$ cat src/rtl/sort5_sequencer.sv
// Frames a serial word stream into groups of five, steps the mod-phased sorter through phases 00/01/10,
// then drains the captured results in ascending order. Define SORT_CHECK_EN to add the sticky order checker.
module sort5_sequencer #(
    parameter int W = 16
) (
    input  logic         clk,
    input  logic         rst,
    input  logic         s_valid,
    output logic         s_ready,
    input  logic [W-1:0] s_data,
    output logic         m_valid,
    input  logic         m_ready,
    output logic [W-1:0] m_data,
    output logic         m_last,
    output logic [W-1:0] srt_in1,
    output logic [W-1:0] srt_in2,
    output logic [W-1:0] srt_in3,
    output logic [W-1:0] srt_in4,
    output logic [W-1:0] srt_in5,
    output logic [1:0]   srt_mod,
    input  logic [W-1:0] srt_out1,
    input  logic [W-1:0] srt_out2,
    input  logic [W-1:0] srt_out3,
    input  logic [W-1:0] srt_out4,
    input  logic [W-1:0] srt_out5,
    output logic         busy,
    output logic         sort_err
);

    typedef enum logic [2:0] {
        ST_LOAD  = 3'd0,
        ST_PH0   = 3'd1,
        ST_PH1   = 3'd2,
        ST_PH2   = 3'd3,
        ST_CAPT  = 3'd4,
        ST_DRAIN = 3'd5
    } state_t;

    state_t       state_r, state_nx_s;
    logic [2:0]   cnt_r, cnt_nx_s;
    logic [2:0]   idx_r, idx_nx_s, idx_inc_s;
    logic [W-1:0] in_r   [5];
    logic [W-1:0] obuf_r [5];
    logic [W-1:0] out_s  [5];
    logic         s_ready_r, m_valid_r, m_last_r, busy_r;
    logic         m_valid_nx_s, m_last_nx_s;
    logic [W-1:0] m_data_r, m_data_nx_s;
    logic [1:0]   srt_mod_r, srt_mod_nx_s;
    logic         acc_s, take_s;

    assign acc_s     = s_valid & s_ready_r;
    assign take_s    = m_valid_r & m_ready;
    assign idx_inc_s = idx_r + 3'd1;

    assign out_s[0] = srt_out1;
    assign out_s[1] = srt_out2;
    assign out_s[2] = srt_out3;
    assign out_s[3] = srt_out4;
    assign out_s[4] = srt_out5;

    // Next-state and next-output computation; every output is registered from these values.
    always_comb begin
        state_nx_s   = state_r;
        cnt_nx_s     = cnt_r;
        idx_nx_s     = idx_r;
        m_valid_nx_s = m_valid_r;
        m_last_nx_s  = m_last_r;
        m_data_nx_s  = m_data_r;
        case (state_r)
            ST_LOAD: begin
                if (acc_s) begin
                    if (cnt_r == 3'd4) begin
                        cnt_nx_s   = 3'd0;
                        state_nx_s = ST_PH0;
                    end else begin
                        cnt_nx_s = cnt_r + 3'd1;
                    end
                end else begin
                    cnt_nx_s = cnt_r;
                end
            end
            ST_PH0:  state_nx_s = ST_PH1;
            ST_PH1:  state_nx_s = ST_PH2;
            ST_PH2:  state_nx_s = ST_CAPT;
            ST_CAPT: begin
                state_nx_s   = ST_DRAIN;
                idx_nx_s     = 3'd0;
                m_valid_nx_s = 1'b1;
                m_last_nx_s  = 1'b0;
                m_data_nx_s  = out_s[0];
            end
            ST_DRAIN: begin
                if (take_s) begin
                    if (idx_r == 3'd4) begin
                        idx_nx_s     = 3'd0;
                        m_valid_nx_s = 1'b0;
                        m_last_nx_s  = 1'b0;
                        state_nx_s   = ST_LOAD;
                    end else begin
                        idx_nx_s    = idx_inc_s;
                        m_data_nx_s = obuf_r[idx_inc_s];
                        m_last_nx_s = (idx_inc_s == 3'd4);
                    end
                end else begin
                    idx_nx_s = idx_r;
                end
            end
            default: begin
                state_nx_s   = ST_LOAD;
                cnt_nx_s     = 3'd0;
                idx_nx_s     = 3'd0;
                m_valid_nx_s = 1'b0;
                m_last_nx_s  = 1'b0;
            end
        endcase
    end

    // Sorter phase select follows the state being entered, so it is valid for that whole cycle.
    always_comb begin
        case (state_nx_s)
            ST_PH0:  srt_mod_nx_s = 2'b00;
            ST_PH1:  srt_mod_nx_s = 2'b01;
            ST_PH2:  srt_mod_nx_s = 2'b10;
            default: srt_mod_nx_s = 2'b11;
        endcase
    end

    // State, counters, operand/result buffers and registered outputs.
    always_ff @(posedge clk) begin
        if (rst) begin
            state_r   <= ST_LOAD;
            cnt_r     <= 3'd0;
            idx_r     <= 3'd0;
            s_ready_r <= 1'b0;
            m_valid_r <= 1'b0;
            m_last_r  <= 1'b0;
            m_data_r  <= {W{1'b0}};
            srt_mod_r <= 2'b11;
            busy_r    <= 1'b0;
            for (int i = 0; i < 5; i++) begin
                in_r[i]   <= {W{1'b0}};
                obuf_r[i] <= {W{1'b0}};
            end
        end else begin
            state_r   <= state_nx_s;
            cnt_r     <= cnt_nx_s;
            idx_r     <= idx_nx_s;
            s_ready_r <= (state_nx_s == ST_LOAD);
            m_valid_r <= m_valid_nx_s;
            m_last_r  <= m_last_nx_s;
            m_data_r  <= m_data_nx_s;
            srt_mod_r <= srt_mod_nx_s;
            busy_r    <= (state_nx_s != ST_LOAD);
            if ((state_r == ST_LOAD) && acc_s) begin
                in_r[cnt_r] <= s_data;
            end
            if (state_r == ST_CAPT) begin
                for (int i = 0; i < 5; i++) begin
                    obuf_r[i] <= out_s[i];
                end
            end
        end
    end

`ifdef SORT_CHECK_EN
    function automatic logic order_bad(input logic [W-1:0] a1, input logic [W-1:0] a2,
                                       input logic [W-1:0] a3, input logic [W-1:0] a4,
                                       input logic [W-1:0] a5);
        return (a1 > a2) | (a2 > a3) | (a3 > a4) | (a4 > a5);
    endfunction

    logic sort_err_r;

    // Sticky flag, sampled on the edge that leaves CAPT; only rst clears it.
    always_ff @(posedge clk) begin
        if (rst) begin
            sort_err_r <= 1'b0;
        end else if (state_r == ST_CAPT) begin
            sort_err_r <= sort_err_r | order_bad(srt_out1, srt_out2, srt_out3, srt_out4, srt_out5);
        end
    end

    assign sort_err = sort_err_r;
`else
    assign sort_err = 1'b0;
`endif

    assign s_ready = s_ready_r;
    assign m_valid = m_valid_r;
    assign m_data  = m_data_r;
    assign m_last  = m_last_r;
    assign srt_mod = srt_mod_r;
    assign busy    = busy_r;
    assign srt_in1 = in_r[0];
    assign srt_in2 = in_r[1];
    assign srt_in3 = in_r[2];
    assign srt_in4 = in_r[3];
    assign srt_in5 = in_r[4];

endmodule

$ cat config.mk
export PLATFORM = asap7
export DESIGN_NAME = sort5_sequencer
export DESIGN_NICKNAME = d
export VERILOG_FILES = /design/src/rtl/sort5_sequencer.sv
export SDC_FILE = /design/constraint.sdc
export NUM_CORES = 1
export LEC_CHECK = 0
export ABC_AREA = 1
export BUFFER_PORTS_ARGS = -buffer_cell BUFx2_ASAP7_75t_R
export CORE_MARGIN = 2.5
export CORE_UTILIZATION = 50
export CORNER = TC
export CTS_BUF_LIST = BUFx4_ASAP7_75t_R BUFx8_ASAP7_75t_R
export DETAILED_ROUTE_END_ITERATION = 7
export PLACE_DENSITY = 0.75
export SYNTH_ARGS = -nofsm -noshare
export SYNTH_HDL_FRONTEND = slang
export SYNTH_SLANG_ARGS = --single-unit
export TNS_END_PERCENT = 1
$ cat constraint.sdc
# times in ps, capacitances in fF
create_clock -name clk -period 300 [get_ports clk]
set_clock_uncertainty 20 [all_clocks]
set_input_delay 30 -clock clk [delete_from_list [all_inputs] [get_ports clk]]
set_output_delay 30 -clock clk [all_outputs]
set_load 2 [all_outputs]
$ cat asap7_excerpts/config.mk
# From asap7/config.mk (excerpt)
# A value set with ?= is a default, which the design's own settings replace.
export DONT_USE_CELLS          = *x1p*_ASAP7* *xp*_ASAP7*
export DONT_USE_CELLS          += SDF* ICG*
export PLACE_DENSITY ?= 0.60
export MIN_ROUTING_LAYER       ?= M2
export MIN_CLK_ROUTING_LAYER   ?= M4
export MAX_ROUTING_LAYER       ?= M7
$ cat asap7_excerpts/tech.lef
# From asap7/lef/asap7_tech_1x_201209.lef (excerpt)
LAYER M2
  TYPE ROUTING ;
  DIRECTION HORIZONTAL ;
  WIDTH 0.018 ;
  PITCH 0.045 0.036 ;
END M2
LAYER M3
  TYPE ROUTING ;
  DIRECTION VERTICAL ;
  PITCH 0.036 ;
  WIDTH 0.018 ;
END M3
LAYER M4
  TYPE ROUTING ;
  DIRECTION HORIZONTAL ;
  PITCH 0.048 ;
  WIDTH 0.024 ;
END M4
LAYER M5
  TYPE ROUTING ;
  DIRECTION VERTICAL ;
  PITCH 0.048 ;
  WIDTH 0.024 ;
END M5
LAYER M6
  TYPE ROUTING ;
  DIRECTION HORIZONTAL ;
  PITCH 0.064 ;
  WIDTH 0.032 ;
END M6
LAYER M7
  TYPE ROUTING ;
  DIRECTION VERTICAL ;
  PITCH 0.064 ;
  WIDTH 0.032 ;
  TYPE ROUTING ;
  DIRECTION VERTICAL ;
END M7
# From asap7/lef/asap7sc7p5t_28_R_1x_220121a.lef (excerpt)
SITE asap7sc7p5t
  CLASS CORE ;
  SIZE 0.054 BY 0.270 ;
END asap7sc7p5t
$ cat asap7_excerpts/setRC.tcl
# From asap7/setRC.tcl (excerpt)
# Resistance in kohm and capacitance in fF, per um of wire. Final timing uses extracted values instead.
set_layer_rc -layer M2 -resistance 4.62311E-02 -capacitance 1.84542E-01
set_layer_rc -layer M3 -resistance 3.63251E-02 -capacitance 1.53955E-01
set_layer_rc -layer M4 -resistance 2.03083E-02 -capacitance 1.89434E-01
set_layer_rc -layer M5 -resistance 1.93005E-02 -capacitance 1.71593E-01
set_layer_rc -layer M6 -resistance 1.18619E-02 -capacitance 1.76146E-01
set_layer_rc -layer M7 -resistance 1.25311E-02 -capacitance 1.47030E-01
set_wire_rc -signal -resistance 3.23151E-02 -capacitance 1.73323E-01
set_wire_rc -clock -resistance 5.13971E-02 -capacitance 1.44549E-01
$ cat asap7_excerpts/cells.lib
/* An excerpt, not the whole library; the values are those that the flow read. Cells: for some kinds
   of gate, the type with the most instances after synthesis. It also covers part of the worst setup
   path after synthesis. Delay tables are given for some arcs of that path, cut to the rows and
   columns near its slews and loads. The other tables are samples, cut to their first index points.
   All files have the units and conditions of the first. Everything else is left out. */
/* asap7/lib/NLDM/asap7sc7p5t_AO_RVT_TT_nldm_211120.lib.gz */
library (asap7sc7p5t_AO_RVT_TT_nldm_211120) {
  delay_model : table_lookup;
  capacitive_load_unit (1,ff);
  leakage_power_unit : "1pW";
  time_unit : "1ps";
  voltage_unit : "1V";
  nom_temperature : 25;
  nom_voltage : 0.7;
  operating_conditions (PVT_0P7V_25C) {
    process : 1;
    temperature : 25;
    voltage : 0.7;
  }
  lu_table_template (delay_template_7x7_x1) {
    variable_1 : input_net_transition;
    variable_2 : total_output_net_capacitance;
  }
  cell (AO21x1_ASAP7_75t_R) {
    area : 0.08748;
    pin (Y) {
      direction : output;
      function : "(A1 * A2) + (B)";
      timing () {
        related_pin : "A1";
        timing_sense : positive_unate;
        timing_type : combinational;
        cell_fall (delay_template_7x7_x1) {
          index_1 ("10, 20");
          index_2 ("0.72, 1.44, 2.88");
          values ( \
            "21.1685, 24.2102, 29.479", \
            "24.4273, 27.4572, 32.7291" \
          );
        }
      }
    }
    pin (A1) {
      direction : input;
      capacitance : 0.556025;
      rise_capacitance : 0.556025;
      fall_capacitance : 0.547479;
    }
    pin (A2) {
      direction : input;
      capacitance : 0.57002;
      rise_capacitance : 0.57002;
      fall_capacitance : 0.56961;
    }
    pin (B) {
      direction : input;
      capacitance : 0.570737;
      rise_capacitance : 0.56451;
      fall_capacitance : 0.570737;
    }
  }
}
/* asap7/lib/NLDM/asap7sc7p5t_INVBUF_RVT_TT_nldm_220122.lib.gz */
library (asap7sc7p5t_INVBUF_RVT_TT_nldm_211120) {
  lu_table_template (delay_template_7x7_x1) {
    variable_1 : input_net_transition;
    variable_2 : total_output_net_capacitance;
  }
  cell (BUFx12f_ASAP7_75t_R) {
    area : 0.26244;
    pin (Y) {
      direction : output;
      function : "A";
      timing () {
        related_pin : "A";
        timing_sense : positive_unate;
        timing_type : combinational;
        cell_fall (delay_template_7x7_x1) {
          index_1 ("5, 10, 20");
          index_2 ("5.76, 11.52, 23.04");
          values ( \
            "16.2531, 18.6136, 22.5512", \
            "18.1214, 20.4883, 24.4453", \
            "21.6225, 23.9807, 27.9103" \
          );
        }
      }
    }
    pin (A) {
      direction : input;
      capacitance : 2.34288;
      rise_capacitance : 2.34288;
      fall_capacitance : 2.34141;
    }
  }
  cell (INVx1_ASAP7_75t_R) {
    area : 0.04374;
    leakage_power () {
      value : 51.1588;
    }
    pin (Y) {
      direction : output;
      function : "!A";
    }
    pin (A) {
      direction : input;
      capacitance : 0.619928;
      rise_capacitance : 0.619928;
      fall_capacitance : 0.619647;
    }
  }
}
/* asap7/lib/NLDM/asap7sc7p5t_SEQ_RVT_TT_nldm_220123.lib */
library (asap7sc7p5t_SEQ_RVT_TT_nldm_220123) {
  power_lut_template (passive_power_template_7x1) {
    variable_1 : input_transition_time;
  }
  cell (DFFHQNx1_ASAP7_75t_R) {
    area : 0.2916;
    leakage_power () {
      value : 229.737;
    }
    pin (QN) {
      direction : output;
      function : "IQN";
    }
    pin (CLK) {
      direction : input;
      capacitance : 0.474736;
      rise_capacitance : 0.474467;
      fall_capacitance : 0.474736;
      internal_power () {
        when : "(!D * !QN)";
        fall_power (passive_power_template_7x1) {
          index_1 ("5, 10, 20");
          values ( \
            "0.573837, 0.570405, 0.564506" \
          );
        }
      }
    }
    pin (D) {
      direction : input;
      capacitance : 0.558822;
      rise_capacitance : 0.558822;
      fall_capacitance : 0.555706;
    }
    ff (IQN,IQNN) {
      clocked_on : "CLK";
      next_state : "!D";
    }
  }
}
/* asap7/lib/NLDM/asap7sc7p5t_SIMPLE_RVT_TT_nldm_211120.lib.gz */
library (asap7sc7p5t_SIMPLE_RVT_TT_nldm_211120) {
  lu_table_template (delay_template_7x7_x1) {
    variable_1 : input_net_transition;
    variable_2 : total_output_net_capacitance;
  }
  power_lut_template (power_template_7x7_x1) {
    variable_1 : input_transition_time;
    variable_2 : total_output_net_capacitance;
  }
  cell (NAND2x1_ASAP7_75t_R) {
    area : 0.08748;
    leakage_power () {
      value : 91.2355;
    }
    pin (Y) {
      direction : output;
      function : "(!A) + (!B)";
      internal_power () {
        related_pin : "B";
        rise_power (power_template_7x7_x1) {
          index_1 ("5, 10");
          index_2 ("0.72, 1.44");
          values ( \
            "0.193895, 0.201608", \
            "0.186267, 0.19231" \
          );
        }
      }
    }
    pin (A) {
      direction : input;
      capacitance : 0.990183;
      rise_capacitance : 0.990183;
      fall_capacitance : 0.953971;
    }
    pin (B) {
      direction : input;
      capacitance : 0.990331;
      rise_capacitance : 0.988843;
      fall_capacitance : 0.990331;
    }
  }
  cell (NAND3x2_ASAP7_75t_R) {
    area : 0.2916;
    pin (Y) {
      direction : output;
      function : "(!A) + (!B) + (!C)";
      timing () {
        related_pin : "C";
        timing_sense : negative_unate;
        timing_type : combinational;
        cell_rise (delay_template_7x7_x1) {
          index_1 ("10, 20");
          index_2 ("1.44, 2.88");
          values ( \
            "16.2446, 19.3712", \
            "19.8865, 22.8768" \
          );
        }
      }
    }
    pin (A) {
      direction : input;
      capacitance : 2.64384;
      rise_capacitance : 2.63564;
      fall_capacitance : 2.64384;
    }
    pin (B) {
      direction : input;
      capacitance : 2.58437;
      rise_capacitance : 2.58437;
      fall_capacitance : 2.48256;
    }
    pin (C) {
      direction : input;
      capacitance : 2.38467;
      rise_capacitance : 2.38467;
      fall_capacitance : 2.26772;
    }
  }
  cell (NOR2x1_ASAP7_75t_R) {
    area : 0.08748;
    leakage_power () {
      value : 82.0628;
    }
    pin (Y) {
      direction : output;
      function : "(!A * !B)";
      timing () {
        related_pin : "B";
        timing_sense : negative_unate;
        timing_type : combinational;
        cell_rise (delay_template_7x7_x1) {
          index_1 ("5, 10, 20, 40");
          index_2 ("0.72, 1.44, 2.88");
          values ( \
            "8.21993, 11.1629, 16.8677", \
            "9.71345, 12.7294, 18.3724", \
            "12.2779, 15.8252, 21.623", \
            "15.6756, 20.4139, 27.8606" \
          );
        }
      }
    }
    pin (A) {
      direction : input;
      capacitance : 1.00136;
      rise_capacitance : 0.963743;
      fall_capacitance : 1.00136;
    }
    pin (B) {
      direction : input;
      capacitance : 1.01718;
      rise_capacitance : 1.01718;
      fall_capacitance : 1.01471;
    }
  }
}
Use of the excerpt's cells after synthesis
cells by type
  cell              count  total area (sq um)
  INVx1             212    9.273
  DFFHQNx1          191    55.696
  NAND2x1           111    9.710
  NOR2x1            106    9.273
  AO21x1            41     3.587
  BUFx12f           4      1.050
  NAND3x2           3      0.875
  other types (24)  310    35.750
  all cells         978    125.213

Slew, load and delay along the worst setup path after synthesis
OpenSTA, ideal clock, no wires.

launch
  path type = reg-to-reg
  clock arrival at the launching flip-flop = 0.0 ps

arc by arc
  cell      timing arc  transitions  input slew (ps)  fanout  load capacitance (fF)  arc delay (ps)  arrival at the output (ps)
  DFFHQNx1  CLK->QN     rise->fall   0.0              1       1.20                   47.2            47.2
  BUFx6f    A->Y        fall->fall   22.9             7       10.08                  27.2            74.4
  NAND3x2   C->Y        fall->rise   16.3             1       2.05                   19.8            94.2
  NOR2x2    B->Y        rise->fall   23.0             3       2.74                   15.3            109.6
  BUFx6f    A->Y        fall->fall   17.6             10      7.13                   23.5            133.1
  AO21x1    A1->Y       fall->fall   12.9             1       1.20                   24.1            157.2
  BUFx6f    A->Y        fall->fall   13.2             7       8.43                   22.8            180.0
  BUFx12f   A->Y        fall->fall   14.3             10      10.15                  21.4            201.5
  NOR2x1    B->Y        fall->rise   11.4             1       0.57                   9.4             210.9
  AO21x2    B->Y        rise->rise   12.2             1       0.56                   16.2            227.0

end of the path
  arrival time = 227.0 ps
  required time = 262.2 ps
  path slack = 35.2 ps

==> run_summary.xml <==
<?xml version="1.0" encoding="UTF-8"?>
<metrics>
  <group name="status">
    <metric name="run_status" unit="">complete, but fails checks</metric>
    <metric name="violations" unit="">negative setup slack</metric>
  </group>
  <group name="routing">
    <metric name="drt_first_iter_violations" unit="">204</metric>
    <metric name="detail_route.first_pass.iterations" unit="">4</metric>
    <metric name="drt.antenna.violating_nets" unit="">0</metric>
    <metric name="highest_layer" unit="">M5</metric>
    <metric name="drt-m2-wl" unit="microns">1188</metric>
    <metric name="wl_m3" unit="microns">1715</metric>
    <metric name="detailroute.via_count" unit="">10520</metric>
    <metric name="wire_per_inst" unit="microns">2.040</metric>
    <metric name="mean_number_of_vias_per_cell" unit="">6.249</metric>
    <metric name="detail_route.drc_violations" unit="">0</metric>
    <metric name="detail_route.wirelength" unit="microns">3435</metric>
    <metric name="m4_wirelength" unit="microns">402</metric>
  </group>
  <group name="global_route">
    <metric name="globalRoute.totalOverflow" unit="">0</metric>
    <metric name="grt_pass1_vias" unit="">9182</metric>
    <metric name="largest_net_degree_at_the_start_of_global_routing" unit="">81</metric>
    <metric name="wire_length_of_the_first_global_routing_pass" unit="microns">4814</metric>
    <metric name="global_route.usage.total" unit="%">8.643</metric>
  </group>
  <group name="worst_setup_path">
    <metric name="maximum_net_fanout_on_the_critical_path" unit="">80</metric>
    <metric name="cp-end-kind" unit="">flop</metric>
    <metric name="slowest_cell_on_crit_path" unit="">DFFHQNx1</metric>
    <metric name="worst_path_largest_cell_delay" unit="ps">65</metric>
    <metric name="worstPathRequired" unit="ps">355</metric>
    <metric name="worst_reg2reg_path_endpoint" unit="">obuf_r[4][7]</metric>
    <metric name="start_kind" unit="">flop</metric>
    <metric name="arrival" unit="ps">357</metric>
    <metric name="timing.reg2reg.worst_path_depth" unit="">6</metric>
    <metric name="regToRegStartpoint" unit="">state_r[1]</metric>
    <metric name="ff2ff_setup_slack" unit="ps">-2</metric>
    <metric name="critical_path.n_buffers_inverters" unit="">3</metric>
    <metric name="timing.critical_path.cells" unit="">BUFx3 &gt; NAND3x2 &gt; NOR2x1 &gt; BUFx10 &gt; AO22x1 &gt; BUFx2</metric>
    <metric name="worst_path_dominant_cell_family" unit="">buffers and inverters</metric>
    <metric name="crit_type" unit="">reg -&gt; reg</metric>
  </group>
  <group name="logic_synthesis">
    <metric name="post-synth-top-area-fraction" unit="%">44.48</metric>
    <metric name="ys_ff_latch" unit="">191</metric>
    <metric name="yosysSeqAreaShare" unit="%">44.48</metric>
    <metric name="syn-num-nets" unit="">1078</metric>
    <metric name="syn-cell-area" unit="sq um">125.2</metric>
    <metric name="synth.largest_area_cell" unit="">DFFHQNx1</metric>
    <metric name="synth-warning-count" unit="">4</metric>
    <metric name="syn_area_per_cell" unit="sq um">0.1280</metric>
    <metric name="synthDistinctLibCells" unit="">31</metric>
    <metric name="yosys-top-cells-area" unit="">DFFHQNx1 44%, AO22x1 9.2%, NAND2x1 7.8%</metric>
    <metric name="synthCells" unit="">978</metric>
  </group>
  <group name="final_layout">
    <metric name="areaGrowthSynthToFinish" unit="%">39.35</metric>
    <metric name="final_layout_size_suffix_gt1_share" unit="%">45.61</metric>
    <metric name="antennaDiodeCount" unit="">0</metric>
    <metric name="layout.cells.most_common" unit="">BUFx2</metric>
    <metric name="multi_input_area" unit="sq um">53.93</metric>
    <metric name="final_net_count" unit="">1657</metric>
    <metric name="nFillCells" unit="">1097</metric>
    <metric name="sequential_cell_area" unit="sq um">55.71</metric>
    <metric name="most-common-layout-cells" unit="">588 x BUFx2, 212 x INVx1, 190 x DFFHQNx1, 111 x NAND2x1, 106 x NOR2x1</metric>
  </group>
  <group name="floorplan">
    <metric name="floorplan.rows" unit="">57</metric>
    <metric name="die_height" unit="microns">20.82</metric>
    <metric name="initial_utilization" unit="%">51.60</metric>
    <metric name="die-area" unit="sq um">433.6</metric>
    <metric name="floorplan.io_pins" unit="">203</metric>
    <metric name="die_span_in_x" unit="microns">20.82</metric>
    <metric name="core-area" unit="sq um">242.7</metric>
  </group>
  <group name="placed_design">
    <metric name="post_detailed_placement_half_perimeter_wirelength" unit="microns">2217</metric>
    <metric name="place_congestion" unit="">0.5263</metric>
    <metric name="place_worst_setup_slack" unit="ps">9.731</metric>
    <metric name="numPortBuffers" unit="">201</metric>
  </group>
  <group name="min_path">
    <metric name="whs_path_depth" unit="">5</metric>
    <metric name="hold_class" unit="">in -&gt; reg</metric>
    <metric name="holdCritStartpoint" unit="">s_data[7]</metric>
    <metric name="timing.hold.worst_endpoint" unit="">in_r[1][7]</metric>
  </group>
  <group name="power_and_ir_drop">
    <metric name="p_sw_share" unit="%">26.56</metric>
    <metric name="power_switching" unit="mW">0.3944</metric>
    <metric name="sequentialPowerShare" unit="%">51.4</metric>
    <metric name="ir_worst_vdd" unit="mV">4.045</metric>
    <metric name="clockPowerShare" unit="%">37.1</metric>
    <metric name="p_int" unit="mW">1.091</metric>
    <metric name="leakage" unit="nW">167.6</metric>
    <metric name="power.density_cell_area" unit="mW/mm^2">8512</metric>
    <metric name="combinationalPowerShare" unit="%">11.5</metric>
  </group>
  <group name="clocking">
    <metric name="clock-sinks" unit="">191</metric>
    <metric name="cts.htree.levels" unit="">4</metric>
    <metric name="cts-root-to-sink-buffers" unit="">2</metric>
    <metric name="tritoncts.num_buffers" unit="">17</metric>
    <metric name="cts.clk_slew.worst_paths" unit="ps">23</metric>
    <metric name="clockRootBuffer" unit="">BUFx4</metric>
    <metric name="later_pin_clock_latency_in_the_skew_report" unit="ps">82</metric>
    <metric name="tritoncts" unit="">done</metric>
  </group>
  <group name="sta">
    <metric name="timing_worst_slew_pin_value" unit="ps">126.8</metric>
    <metric name="max_freq" unit="MHz">3311</metric>
    <metric name="final.period_utilization" unit="%">100.7</metric>
    <metric name="slew-limit-headroom" unit="%">60.39</metric>
    <metric name="fin_tns_setup" unit="ps">-3.828</metric>
    <metric name="finalSetupViolations" unit="">2</metric>
    <metric name="timing.final.max_slew_violations" unit="">0</metric>
    <metric name="timing.hold.ws" unit="ps">6.312</metric>
    <metric name="post-route-worst-setup-slack" unit="ps">-2.035</metric>
    <metric name="min_period" unit="ps">302.0</metric>
    <metric name="timing.final.hold_violations" unit="">0</metric>
  </group>
  <group name="flow_run">
    <metric name="max_cap_viols" unit="">0</metric>
  </group>
</metrics>
-- stage by stage --
| stage | util (%) | area [sq um] | power, mW | instances |
|---|---|---|---|---|
| finish | 71.90 | 174.5 | 1.485 | 1684 |
| global route | 71.90 | 174.5 | 1.516 | 1684 |
| CTS | 67.96 | 164.9 | 1.455 | 1554 |
| detailed placement | 57.87 | 140.4 | 0.8818 | 1262 |
| global placement | 57.87 | 140.4 | 0.8815 | 1262 |
| floorplan | - | 125.2 | 0.8477 | 978 |
-- worst max path at each step --
stage / from / depth (start not counted) / endpoint
2_1_floorplan: state_r[1] / 9 / in_r[0][10]
3_3_place_gp: state_r[0] / 6 / obuf_r[4][12]
3_5_place_dp: state_r[0] / 6 / obuf_r[3][0]
4_1_cts: state_r[0] / 8 / m_data[2]
5_1_grt: state_r[0] / 7 / obuf_r[4][6]
6_report: state_r[1] / 6 / obuf_r[4][7]
-- area by class of cell --
| cell class | instances | area share [%] |
|---|---|---|
| inverter | 221 | 5.624 |
| clock inverter | 14 | 1.404 |
| tap | 114 | 1.905 |
| clock buffer | 18 | 1.763 |
| tie | 1 | 0.02507 |
| multi-input combinational | 510 | 30.91 |
| sequential | 191 | 31.93 |
| timing repair buffer | 615 | 26.44 |
-- routing by layer --
metal	up-vias	GRT usage (%)
M5	0	2.444
M3	670	17.79
M7	-	0
M1	4205	-
M4	121	3.644
M2	5527	18.07
M6	0	0
-- timing repair --
action | in CTS | in global routing
hold buffers | 260 | 127
resized for setup | 0 | 2
setup buffers | 0 | 3
hold endpoints to repair | 185 | 65
endpoints found under the setup margin | 0 | 88
-- synthesized netlist by cell type, drive strengths merged --
cell type / count
NAND2: 114
NOR2: 108
INV: 221
TIELO: 1
AO22: 88
AND2: 9
NAND3: 8
OR3: 4
AOI21: 46
BUF: 55
NOR3: 1
AO21: 71
DFFHQN: 191
OA21: 5
OR2: 1
XOR2: 3
AND3: 11
OAI21: 21
OAI22: 20
-- kinds of logic after synthesis --
logic type / synth area share, %
AOI/OAI and AO/OA: 23.51
xor gates and xnor gates: 0.3843
buffers and inverters: 12.41
DFF: 44.48
other: 0.03493
and+or+nand+nor: 19.18
-- state kept, by name, indices dropped and copies added, names as in the netlist --
signal / cells
busy: 1
idx_r: 3
in_r: 80
cnt_r: 3
srt_mod: 2
state_r: 3
m_data: 16
m_valid: 1
s_ready: 1
obuf_r: 80
m_last: 1
-- power groups by stage --
stage	Combinational, mW	Clock (mW)	Sequential, mW
3_3_place_gp	0.0862	0	0.795
4_1_cts	0.140	0.551	0.764
2_1_floorplan	0.0530	0	0.795
3_5_place_dp	0.0866	0	0.795
6_report	0.171	0.551	0.763
5_1_grt	0.178	0.574	0.763
-- worst min-delay path, stage by stage --
cell	delay, ps
BUFx2	15
BUFx2	17
BUFx2	17
BUFx2	21
AO21x2	24
No activity file was read; power rests on OpenSTA's default activity.
